### config.mk
export PLATFORM = asap7
export DESIGN_NAME = cw_executor_flat
export DESIGN_NICKNAME = d
export VERILOG_FILES = /design/src/rtl/cw_executor_if.sv /design/src/rtl/cw_executor.sv /design/src/flat_wrapper.sv
export SDC_FILE = /design/constraint.sdc
export NUM_CORES = 1
export LEC_CHECK = 0
export ABC_AREA = 1
export ABC_CLOCK_PERIOD_IN_PS = 590
export BUFFER_PORTS_ARGS = -buffer_cell BUFx2_ASAP7_75t_R
export CORE_ASPECT_RATIO = 1.1
export CORE_MARGIN = 1
export CORE_UTILIZATION = 25
export CORNER = WC
export CTS_CLUSTER_SIZE = 12
export DETAILED_ROUTE_END_ITERATION = 6
export GPL_TIMING_DRIVEN = 0
export PLACE_DENSITY_LB_ADDON = 0.1
export REMOVE_ABC_BUFFERS = 1
export SKIP_LAST_GASP = 1
export SLEW_MARGIN = 20
export SYNTH_ARGS = -nofsm -noshare
export SYNTH_HDL_FRONTEND = slang
export SYNTH_SLANG_ARGS = --single-unit
### constraint.sdc
# times in ps, capacitances in fF
create_clock -name clk -period 590 [get_ports clk]
set_input_delay 88.5 -clock clk [delete_from_list [all_inputs] [get_ports clk]]
set_output_delay 88.5 -clock clk [all_outputs]
set_load 0.5 [all_outputs]
### src/rtl/cw_executor_if.sv
// Control-unit <-> executor bundle: control word handshake, memory handshake,
// latched datapath fields and strobes.
interface cw_executor_if;
  logic        cw_valid;
  logic        cw_ready;
  logic [35:0] control_word;
  logic [2:0]  ns_in;
  logic [3:0]  alu_flags;
  logic        mem_ack;
  logic [3:0]  micro_state;
  logic [3:0]  status;
  logic [4:0]  fs;
  logic [4:0]  sa;
  logic [4:0]  sb;
  logic [4:0]  da;
  logic        c0;
  logic        b_sel;
  logic        add_tri_sel;
  logic        data_tri_sel;
  logic        pc_sel;
  logic [1:0]  size;
  logic [1:0]  pc_fs;
  logic [1:0]  mem_cs;
  logic        reg_we;
  logic        ir_load;
  logic        pc_update;
  logic        mem_req;
  logic        mem_we;
  logic        instr_done;
  logic        mem_timeout;

  modport master (
    output cw_valid, control_word, ns_in, alu_flags, mem_ack,
    input  cw_ready, micro_state, status, fs, sa, sb, da, c0, b_sel,
           add_tri_sel, data_tri_sel, pc_sel, size, pc_fs, mem_cs,
           reg_we, ir_load, pc_update, mem_req, mem_we, instr_done, mem_timeout
  );

  modport slave (
    input  cw_valid, control_word, ns_in, alu_flags, mem_ack,
    output cw_ready, micro_state, status, fs, sa, sb, da, c0, b_sel,
           add_tri_sel, data_tri_sel, pc_sel, size, pc_fs, mem_cs,
           reg_we, ir_load, pc_update, mem_req, mem_we, instr_done, mem_timeout
  );
endinterface

### src/rtl/cw_executor.sv
// Microcode control-word executor: latches one control word per microstep and
// sequences EXEC, optional MEM handshake with timeout, and a WB strobe cycle.
module cw_executor #(
  parameter int TIMEOUT = 15
) (
  input  logic          clk,
  input  logic          rst_n,
  cw_executor_if.slave  bus
);

  typedef enum logic [1:0] {IDLE, EXEC, MEM, WB} state_t;

  localparam logic [3:0] TMO_LIM = 4'(TIMEOUT);

  state_t      state;
  logic [35:0] cw_q;
  logic [2:0]  ns_q;
  logic [3:0]  micro_q;
  logic [3:0]  status_q;
  logic [3:0]  tmo_cnt;
  logic        rdy_q;
  logic        reg_we_q;
  logic        ir_load_q;
  logic        pc_upd_q;
  logic        mem_req_q;
  logic        mem_we_q;
  logic        done_q;
  logic        tmo_q;
  logic [3:0]  tmo_nxt;
  logic        unused_rsvd;

  assign tmo_nxt     = tmo_cnt + 4'd1;
  assign unused_rsvd = cw_q[0];

  always_ff @(posedge clk or negedge rst_n) begin
    if (!rst_n) begin
      state     <= IDLE;
      cw_q      <= '0;
      ns_q      <= '0;
      micro_q   <= '0;
      status_q  <= '0;
      tmo_cnt   <= '0;
      rdy_q     <= 1'b1;
      reg_we_q  <= 1'b0;
      ir_load_q <= 1'b0;
      pc_upd_q  <= 1'b0;
      mem_req_q <= 1'b0;
      mem_we_q  <= 1'b0;
      done_q    <= 1'b0;
      tmo_q     <= 1'b0;
    end else begin
      reg_we_q  <= 1'b0;
      ir_load_q <= 1'b0;
      pc_upd_q  <= 1'b0;
      done_q    <= 1'b0;
      tmo_q     <= 1'b0;
      case (state)
        IDLE: begin
          if (bus.cw_valid && rdy_q) begin
            cw_q  <= bus.control_word;
            ns_q  <= bus.ns_in;
            rdy_q <= 1'b0;
            state <= EXEC;
          end
        end
        EXEC: begin
          if (cw_q[13:12] != 2'b00) begin
            mem_req_q <= 1'b1;
            mem_we_q  <= cw_q[10];
            tmo_cnt   <= '0;
            state     <= MEM;
          end else begin
            state <= WB;
          end
        end
        MEM: begin
          // An ack on the final allowed cycle wins over the timeout.
          if (bus.mem_ack) begin
            mem_req_q <= 1'b0;
            mem_we_q  <= 1'b0;
            state     <= WB;
          end else if (tmo_nxt == TMO_LIM) begin
            mem_req_q <= 1'b0;
            mem_we_q  <= 1'b0;
            tmo_q     <= 1'b1;
            tmo_cnt   <= '0;
            micro_q   <= '0;
            rdy_q     <= 1'b1;
            state     <= IDLE;
          end else begin
            tmo_cnt <= tmo_nxt;
          end
        end
        WB: begin
          reg_we_q  <= cw_q[15];
          ir_load_q <= cw_q[9];
          pc_upd_q  <= (cw_q[2:1] != 2'b00);
          if (cw_q[8]) status_q <= bus.alu_flags;
          if (ns_q == 3'b000) begin
            done_q  <= 1'b1;
            micro_q <= '0;
          end else begin
            micro_q <= micro_q + 4'd1;
          end
          rdy_q <= 1'b1;
          state <= IDLE;
        end
        default: state <= IDLE;
      endcase
    end
  end

  assign bus.cw_ready     = rdy_q;
  assign bus.micro_state  = micro_q;
  assign bus.status       = status_q;
  assign bus.fs           = cw_q[35:31];
  assign bus.sa           = cw_q[30:26];
  assign bus.sb           = cw_q[25:21];
  assign bus.da           = cw_q[20:16];
  assign bus.c0           = cw_q[14];
  assign bus.mem_cs       = cw_q[13:12];
  assign bus.b_sel        = cw_q[11];
  assign bus.size         = cw_q[7:6];
  assign bus.add_tri_sel  = cw_q[5];
  assign bus.data_tri_sel = cw_q[4];
  assign bus.pc_sel       = cw_q[3];
  assign bus.pc_fs        = cw_q[2:1];
  assign bus.reg_we       = reg_we_q;
  assign bus.ir_load      = ir_load_q;
  assign bus.pc_update    = pc_upd_q;
  assign bus.mem_req      = mem_req_q;
  assign bus.mem_we       = mem_we_q;
  assign bus.instr_done   = done_q;
  assign bus.mem_timeout  = tmo_q;

endmodule

### src/flat_wrapper.sv
// flat-port wrapper written by rule: the top's interface ports become plain ports
module cw_executor_flat 
#(
  parameter int TIMEOUT = 15
)
  (clk, rst_n, bus_cw_valid, bus_control_word, bus_ns_in, bus_alu_flags, bus_mem_ack, bus_cw_ready, bus_micro_state, bus_status, bus_fs, bus_sa, bus_sb, bus_da, bus_c0, bus_b_sel, bus_add_tri_sel, bus_data_tri_sel, bus_pc_sel, bus_size, bus_pc_fs, bus_mem_cs, bus_reg_we, bus_ir_load, bus_pc_update, bus_mem_req, bus_mem_we, bus_instr_done, bus_mem_timeout);
  cw_executor_if bus_i ();
  input  logic clk;
  input  logic rst_n;
  input wire logic [$bits(bus_i.cw_valid)-1:0] bus_cw_valid;
  input wire logic [$bits(bus_i.control_word)-1:0] bus_control_word;
  input wire logic [$bits(bus_i.ns_in)-1:0] bus_ns_in;
  input wire logic [$bits(bus_i.alu_flags)-1:0] bus_alu_flags;
  input wire logic [$bits(bus_i.mem_ack)-1:0] bus_mem_ack;
  output wire logic [$bits(bus_i.cw_ready)-1:0] bus_cw_ready;
  output wire logic [$bits(bus_i.micro_state)-1:0] bus_micro_state;
  output wire logic [$bits(bus_i.status)-1:0] bus_status;
  output wire logic [$bits(bus_i.fs)-1:0] bus_fs;
  output wire logic [$bits(bus_i.sa)-1:0] bus_sa;
  output wire logic [$bits(bus_i.sb)-1:0] bus_sb;
  output wire logic [$bits(bus_i.da)-1:0] bus_da;
  output wire logic [$bits(bus_i.c0)-1:0] bus_c0;
  output wire logic [$bits(bus_i.b_sel)-1:0] bus_b_sel;
  output wire logic [$bits(bus_i.add_tri_sel)-1:0] bus_add_tri_sel;
  output wire logic [$bits(bus_i.data_tri_sel)-1:0] bus_data_tri_sel;
  output wire logic [$bits(bus_i.pc_sel)-1:0] bus_pc_sel;
  output wire logic [$bits(bus_i.size)-1:0] bus_size;
  output wire logic [$bits(bus_i.pc_fs)-1:0] bus_pc_fs;
  output wire logic [$bits(bus_i.mem_cs)-1:0] bus_mem_cs;
  output wire logic [$bits(bus_i.reg_we)-1:0] bus_reg_we;
  output wire logic [$bits(bus_i.ir_load)-1:0] bus_ir_load;
  output wire logic [$bits(bus_i.pc_update)-1:0] bus_pc_update;
  output wire logic [$bits(bus_i.mem_req)-1:0] bus_mem_req;
  output wire logic [$bits(bus_i.mem_we)-1:0] bus_mem_we;
  output wire logic [$bits(bus_i.instr_done)-1:0] bus_instr_done;
  output wire logic [$bits(bus_i.mem_timeout)-1:0] bus_mem_timeout;
  assign bus_i.cw_valid = bus_cw_valid;
  assign bus_i.control_word = bus_control_word;
  assign bus_i.ns_in = bus_ns_in;
  assign bus_i.alu_flags = bus_alu_flags;
  assign bus_i.mem_ack = bus_mem_ack;
  assign bus_cw_ready = bus_i.cw_ready;
  assign bus_micro_state = bus_i.micro_state;
  assign bus_status = bus_i.status;
  assign bus_fs = bus_i.fs;
  assign bus_sa = bus_i.sa;
  assign bus_sb = bus_i.sb;
  assign bus_da = bus_i.da;
  assign bus_c0 = bus_i.c0;
  assign bus_b_sel = bus_i.b_sel;
  assign bus_add_tri_sel = bus_i.add_tri_sel;
  assign bus_data_tri_sel = bus_i.data_tri_sel;
  assign bus_pc_sel = bus_i.pc_sel;
  assign bus_size = bus_i.size;
  assign bus_pc_fs = bus_i.pc_fs;
  assign bus_mem_cs = bus_i.mem_cs;
  assign bus_reg_we = bus_i.reg_we;
  assign bus_ir_load = bus_i.ir_load;
  assign bus_pc_update = bus_i.pc_update;
  assign bus_mem_req = bus_i.mem_req;
  assign bus_mem_we = bus_i.mem_we;
  assign bus_instr_done = bus_i.instr_done;
  assign bus_mem_timeout = bus_i.mem_timeout;
  cw_executor #(.TIMEOUT(TIMEOUT)) u_core (.clk(clk), .rst_n(rst_n), .bus(bus_i));
endmodule
==> Word-level counts from Yosys, hierarchy flattened <==
Cells that the tools add are included.
Widths: inputs -> output; s select.
{ "op_classes": {"n_addsub": 2, "eq_ne": 9, "mux": 31, "reduce_logical": 15} }
{ "op_table": {"columns": ["cell", "n"], "rows": [
  ["$mux 4", 6],
  ["$mux 1", 16],
  ["$pmux 4 s2", 2],
  ["$reduce_and 3->1", 3],
  ["$add 4x1->4 const B", 2],
  ["$pmux 2 s4", 1],
  ["$reduce_bool 2->1", 4],
  ["$mux 2", 3],
  ["$ne 2x1->1 const B", 3],
  ["$reduce_and 2->1", 3],
  ["$eq 2x2->1 const B", 2],
  ["$eq 4x4->1 const B", 1],
  ["$pmux 1 s2", 2],
  ["$reduce_and 4->1", 1],
  ["$logic_not 3->1", 1],
  ["$ne 3x2->1 const B", 1],
  ["$pmux 1 s3", 1],
  ["$reduce_bool 3->1", 1],
  ["$eq 2x1->1 const B", 1],
  ["$logic_not 2->1", 1],
  ["$ne 2x2->1 const B", 1],
  ["$logic_and 1x1->1", 1]
]} }
{ "word_totals": {"ff_bits": 61, "input_bits": 47, "out_inout_bits": 47, "word_cells": 71} }

==> Depth between registers and ports, before layout <==
{ "depth": {"word_depth": 5, "mapped_depth": 7, "mapped_depth_nobuf": 6} }

==> Least setup slack after synthesis <==
OpenSTA, ideal clock, no wires.
{ "synth_timing": {"kind": "register to register", "from": "reg u_core.tmo_cnt[0]", "to": "reg u_core.micro_q[1] (netlist: u_core.bus.micro_state[1])", "setup_ps": 41.6, "arrival_time_ps": 314.2, "required_time_ps": 548.4, "path_slack_ps": 234.2, "stages_incl_launch_ff": 6, "n_path_buf": 0, "synth_period_minus_slack_ps": 355.8, "path_cell_list": "DFFASRHQNx1 > INVx2 > NOR2x2 > AOI21x1 > NOR2x2 > OAI22x1"} }
{ "synth_between": {"elab_chain_cells": 4} }
{ "synth_rtl": {"columns": ["item", "line", "rtl"], "rows": [
  ["start, declared", "cw_executor.sv:20", "logic [3:0] tmo_cnt;"],
  ["start signal, assigned", "cw_executor.sv:91", "tmo_cnt <= tmo_nxt;"],
  ["$add 4x1->4", "cw_executor.sv:32", "assign tmo_nxt = tmo_cnt + 4'd1;"],
  ["$eq 4x4->1", "cw_executor.sv:82", "end else if (tmo_nxt == TMO_LIM) begin"],
  ["$ne 2x1->1 (no line)", null, null],
  ["$reduce_and 3->1 (no line)", null, null],
  ["end signal, assigned", "cw_executor.sv:103", "micro_q <= micro_q + 4'd1;"],
  ["end, declared", "cw_executor.sv:18", "logic [3:0] micro_q;"]
]} }
No other way between the ends.
A chain may end at the register's enable or synchronous reset.

==> Worst setup path after layout <==
{ "layout_timing": {"from": "reg u_core.state[1]", "to": "reg u_core.cw_q[7]"} }
{ "layout_between": {"elab_chain_cells": 2} }
{ "layout_rtl": {"columns": ["item", "line", "rtl"], "rows": [
  ["start, declared", "cw_executor.sv:15", "state_t state;"],
  ["start signal, assigned", "cw_executor.sv:37", "state <= IDLE;"],
  ["start signal, assigned", "cw_executor.sv:63", "state <= EXEC;"],
  ["start signal, assigned", "cw_executor.sv:71", "state <= MEM;"],
  ["$logic_not 2->1", "cw_executor.sv:57", "case (state)"],
  ["$reduce_and 2->1 (no line)", null, null],
  ["end signal, assigned", "cw_executor.sv:60", "cw_q <= bus.control_word;"],
  ["end, declared", "cw_executor.sv:16", "logic [35:0] cw_q;"]
]} }
No other way between the ends.

==> summary.md <==
| Metric | Value |
|---|---|
| Status | `complete, no violations` |
| CTS tree | `built` |
| Dominant synthesized flop cell | `DFFASRHQNx1` |
| Vias/cell | `between 5 and 6` |
| Psw | `0.177 mW` |
| Cell-internal power | `0.291 mW` |
| Leading cell type in the layout, fill and taps excluded | `BUFx2` |
| Final slew viol count | `0` |
| Slowest CP cell | `DFFASRHQNx1` |
| WL/cell | `roughly 1.6 microns` |
| MaxCap Viol Count | `0` |
| Register bit count reported by yosys | `60` |
| # DRC | `0` |
| Fin. Hold Viols | `0` |
| Clock Tree Root | `BUFx4` |
| CORE AREA | `about 180 sq um` |
| Nets | `between 400 and 500` |
| Top cell type's share of synthesized area | `49.3%` |
| Combinational share of power | `43.7%` |
| Chip width | `15.0 microns` |
| Post-Syn Instances | `316` |
| Ant. Diodes | `0` |
| Via count | `2,841` |
| CTS resizes | `0` |
| Worst setup EP type | `register` |
| Synth warn | `1` |
| Die Y | `16.2 microns` |
| Top cells by area, synth | `DFFASRHQNx1 49%, OAI21x1 14%, NAND2x1 11%, INVx1 5.3%, BUFx2 4.3%` |
| Total CTS buffers | `9` |
| Antenna violation net count after detailed routing | `0` |
| Post-Route WL | `862 microns` |
| Area Growth Syn to Fin | `26.0%` |
| WHS | `26.0 ps` |
| Seq/Total Area, Yosys | `49.3%` |
| Peak supply drop | `1260 uV` |
| Synth Area per Inst | `0.146 sq um` |
| Ratio of final minimum period to clock period | `82.6%` |
| Initial DRC Count | `42` |
| Overall Power | `0.469 mW` |
| Gpl congestion | `approximately 0.52` |
| Worst Path Required | `648 ps` |
| CP Launch Type | `register` |
| Pin count of the biggest net entering global routing | `27` |
| RSZ-0062 raised after global routing | `no` |
| Setup Viol. Count Final | `0` |
| Sw frac | `37.7%` |
| I/O pin cnt | `94` |
| Leakage | `around 550 nW` |
| Reg power frac | `41.1%` |
| Crit-path max FO | `26` |
| Port bufs | `92` |
| Post-synth top area cell | `DFFASRHQNx1` |
| Post-synth cell types | `29` |
| Setup Fix Bufs, Post-CTS | `0` |
| P per Cell Area | `8060 mW/mm^2` |
| Vias in the first global route | `2,901` |
| Clock share of power | `15.2%` |
| Commonest cells after routing, fill and taps aside | `94 x BUFx2, 60 x DFFASRHQNx1, 60 x TIEHIx1, 56 x INVx1, 56 x NAND2x1` |
| Maximum clock insertion buffer count | `2` |
| Post-CTS Hold Fix Bufs | `0` |
| Initial Util | `about 25%` |
| HP Class | `primary input to register` |
| GRT Util Overall | `4.61%` |
| Setup TNS | `0 ps` |
| Clock-pin slew on the worst setup and hold paths | `32 ps` |
| Drt pass-1 iters | `3` |
| Detail Placement HPWL | `roughly 680 microns` |
| Post-Syn Area | `46.1 sq um` |
| Pin slew with the least headroom to its limit | `191 ps` |
| Worst endpoint data arrival time | `545 ps` |
| Layout Skew | `5.22 ps` |
| Clock Sink Count | `60` |
| Remaining Overflow, GRT | `0` |
| Row cnt | `between 50 and 60` |
| Final instance area | `58.1 sq um` |
| H-tree Lvls | `3` |
| Internal reg-to-reg setup slack | `between 100 and 150 ps` |
| Crit-path max cell delay | `about 170 ps` |
| CP cell instances | `AND2x4, AND3x4, BUFx16f, BUFx16f, BUFx16f, NAND2x1, OAI21x1` |
| Ys async rst share | `between 90% and 100%` |
| Min cycle time layout | `487 ps` |
| Die ar. | `243 sq um` |
| Critical Path Most Common Cell | `BUFx16f` |
| Fmax | `2.05 GHz` |
| Cell Area, Placed | `between 50 and 60 sq um` |
| First-pass GRT wire length | `1400 microns` |
| Slew HR | `between 40% and 50%` |
| Clock Latency Late Sink | `90 ps` |
| Share of layout cells above drive strength 1 | `31.3%` |
| Critical path class | `register to register` |
## cell families (layout without fill, tap and decap cells)
| kind of cell | Yosys count | in the layout | share of synthesized area [%] |
|---|---|---|---|
| and+or+nand+nor | 83 | 83 | 17.3 |
| buffers and inverters | 97 | 173 | 13.9 |
| AOI/OAI and AO/OA | 69 | 69 | 17.4 |
| DFF | 60 | 60 | 49.3 |
| xor gates and xnor gates | 6 | 6 | 2.09 |
| other | 1 | 60 | 0.0948 |
## cell usage after synthesis, types with 4 or more instances
cell type and n:
AND2x2 4, BUFx2 27, DFFASRHQNx1 60, BUFx12f 4, OA21x2 7, INVx1 56, XOR2x2 4, OAI21x1 54
AOI21x1 4, NOR2x1 8, NAND2x1 56
## stage by stage
| stage | setup slack (ps) | cells | util [%] |
|---|---|---|---|
| 6_report | 103 | 555 | 32.1 |
| 5_1_grt | 83.7 | 555 | 32.1 |
| 4_1_cts | 98.7 | 554 | 32.0 |
| 3_5_place_dp | 104 | 539 | 31.1 |
| 3_3_place_gp | 82.6 | 534 | 30.3 |
| 2_1_floorplan | 138 | 338 | - |
## worst paths after layout
check | start | endpoint | cells after the start
max in group asynchronous | rst_n | u_core.cw_q[23] | 4
min in group asynchronous | rst_n | u_core.bus.status[0] | 2
worst min-delay path | bus_control_word[6] | u_core.cw_q[6] | 3
worst min register to register | u_core.cw_q[4] | u_core.cw_q[4] | 1
worst max register to register | u_core.state[1] | u_core.cw_q[7] | 7
worst max-delay path | u_core.state[1] | u_core.cw_q[7] | 7
## worst max-delay path: cells and delay by family, from the launching register on
| family | cells | cell delay (ps) |
|---|---|---|
| AO/OA/AOI/OAI | 1 | 14 |
| AND/OR/NAND/NOR | 3 | 128 |
| buffers and inverters | 3 | 131 |
| flip-flops | 1 | 168 |
## per-layer routing
metal / GRT usage (%) / part of all wire [%] / routed length [microns]
M5: 2.86 / 7.2 / 62
M4: 3.18 / 11 / 97
M2: 9.31 / 39 / 336
M7: 0 / 0 / 0
M6: 0 / 0 / 0
M3: 7.74 / 42 / 365
## final cells by class
cell class                      count  area (sq um)
Tap cell                          104          3.03
Multi-Input combinational cell    158          16.9
Clock inverter                      1        0.0729
Sequential cell                    60          22.7
Clock buffer                       14          1.59
Fill cell                         926           123
Timing Repair Buffer               98          8.35
Tie cell                           60          2.62
Inverter                           60          2.78
## sequential cells by signal, summed over array words and instances (netlist names), 2 cells and up
name,count
u_core.cw_q,35
u_core.state,2
u_core.bus.status,4
u_core.tmo_cnt,4
u_core.ns_q,3
u_core.bus.micro_state,4
## power groups by stage
stage	sequential [mW]	clock [mW]	combinational, mW
after global routing	0.196	0.0775	0.220
after CTS	0.193	0.0744	0.209
after detailed placement	0.195	0	0.209
after global placement	0.195	0	0.203
after floorplan	0.189	0	0.143
final	0.192	0.0714	0.205
No activity file was read; power rests on OpenSTA's default activity.
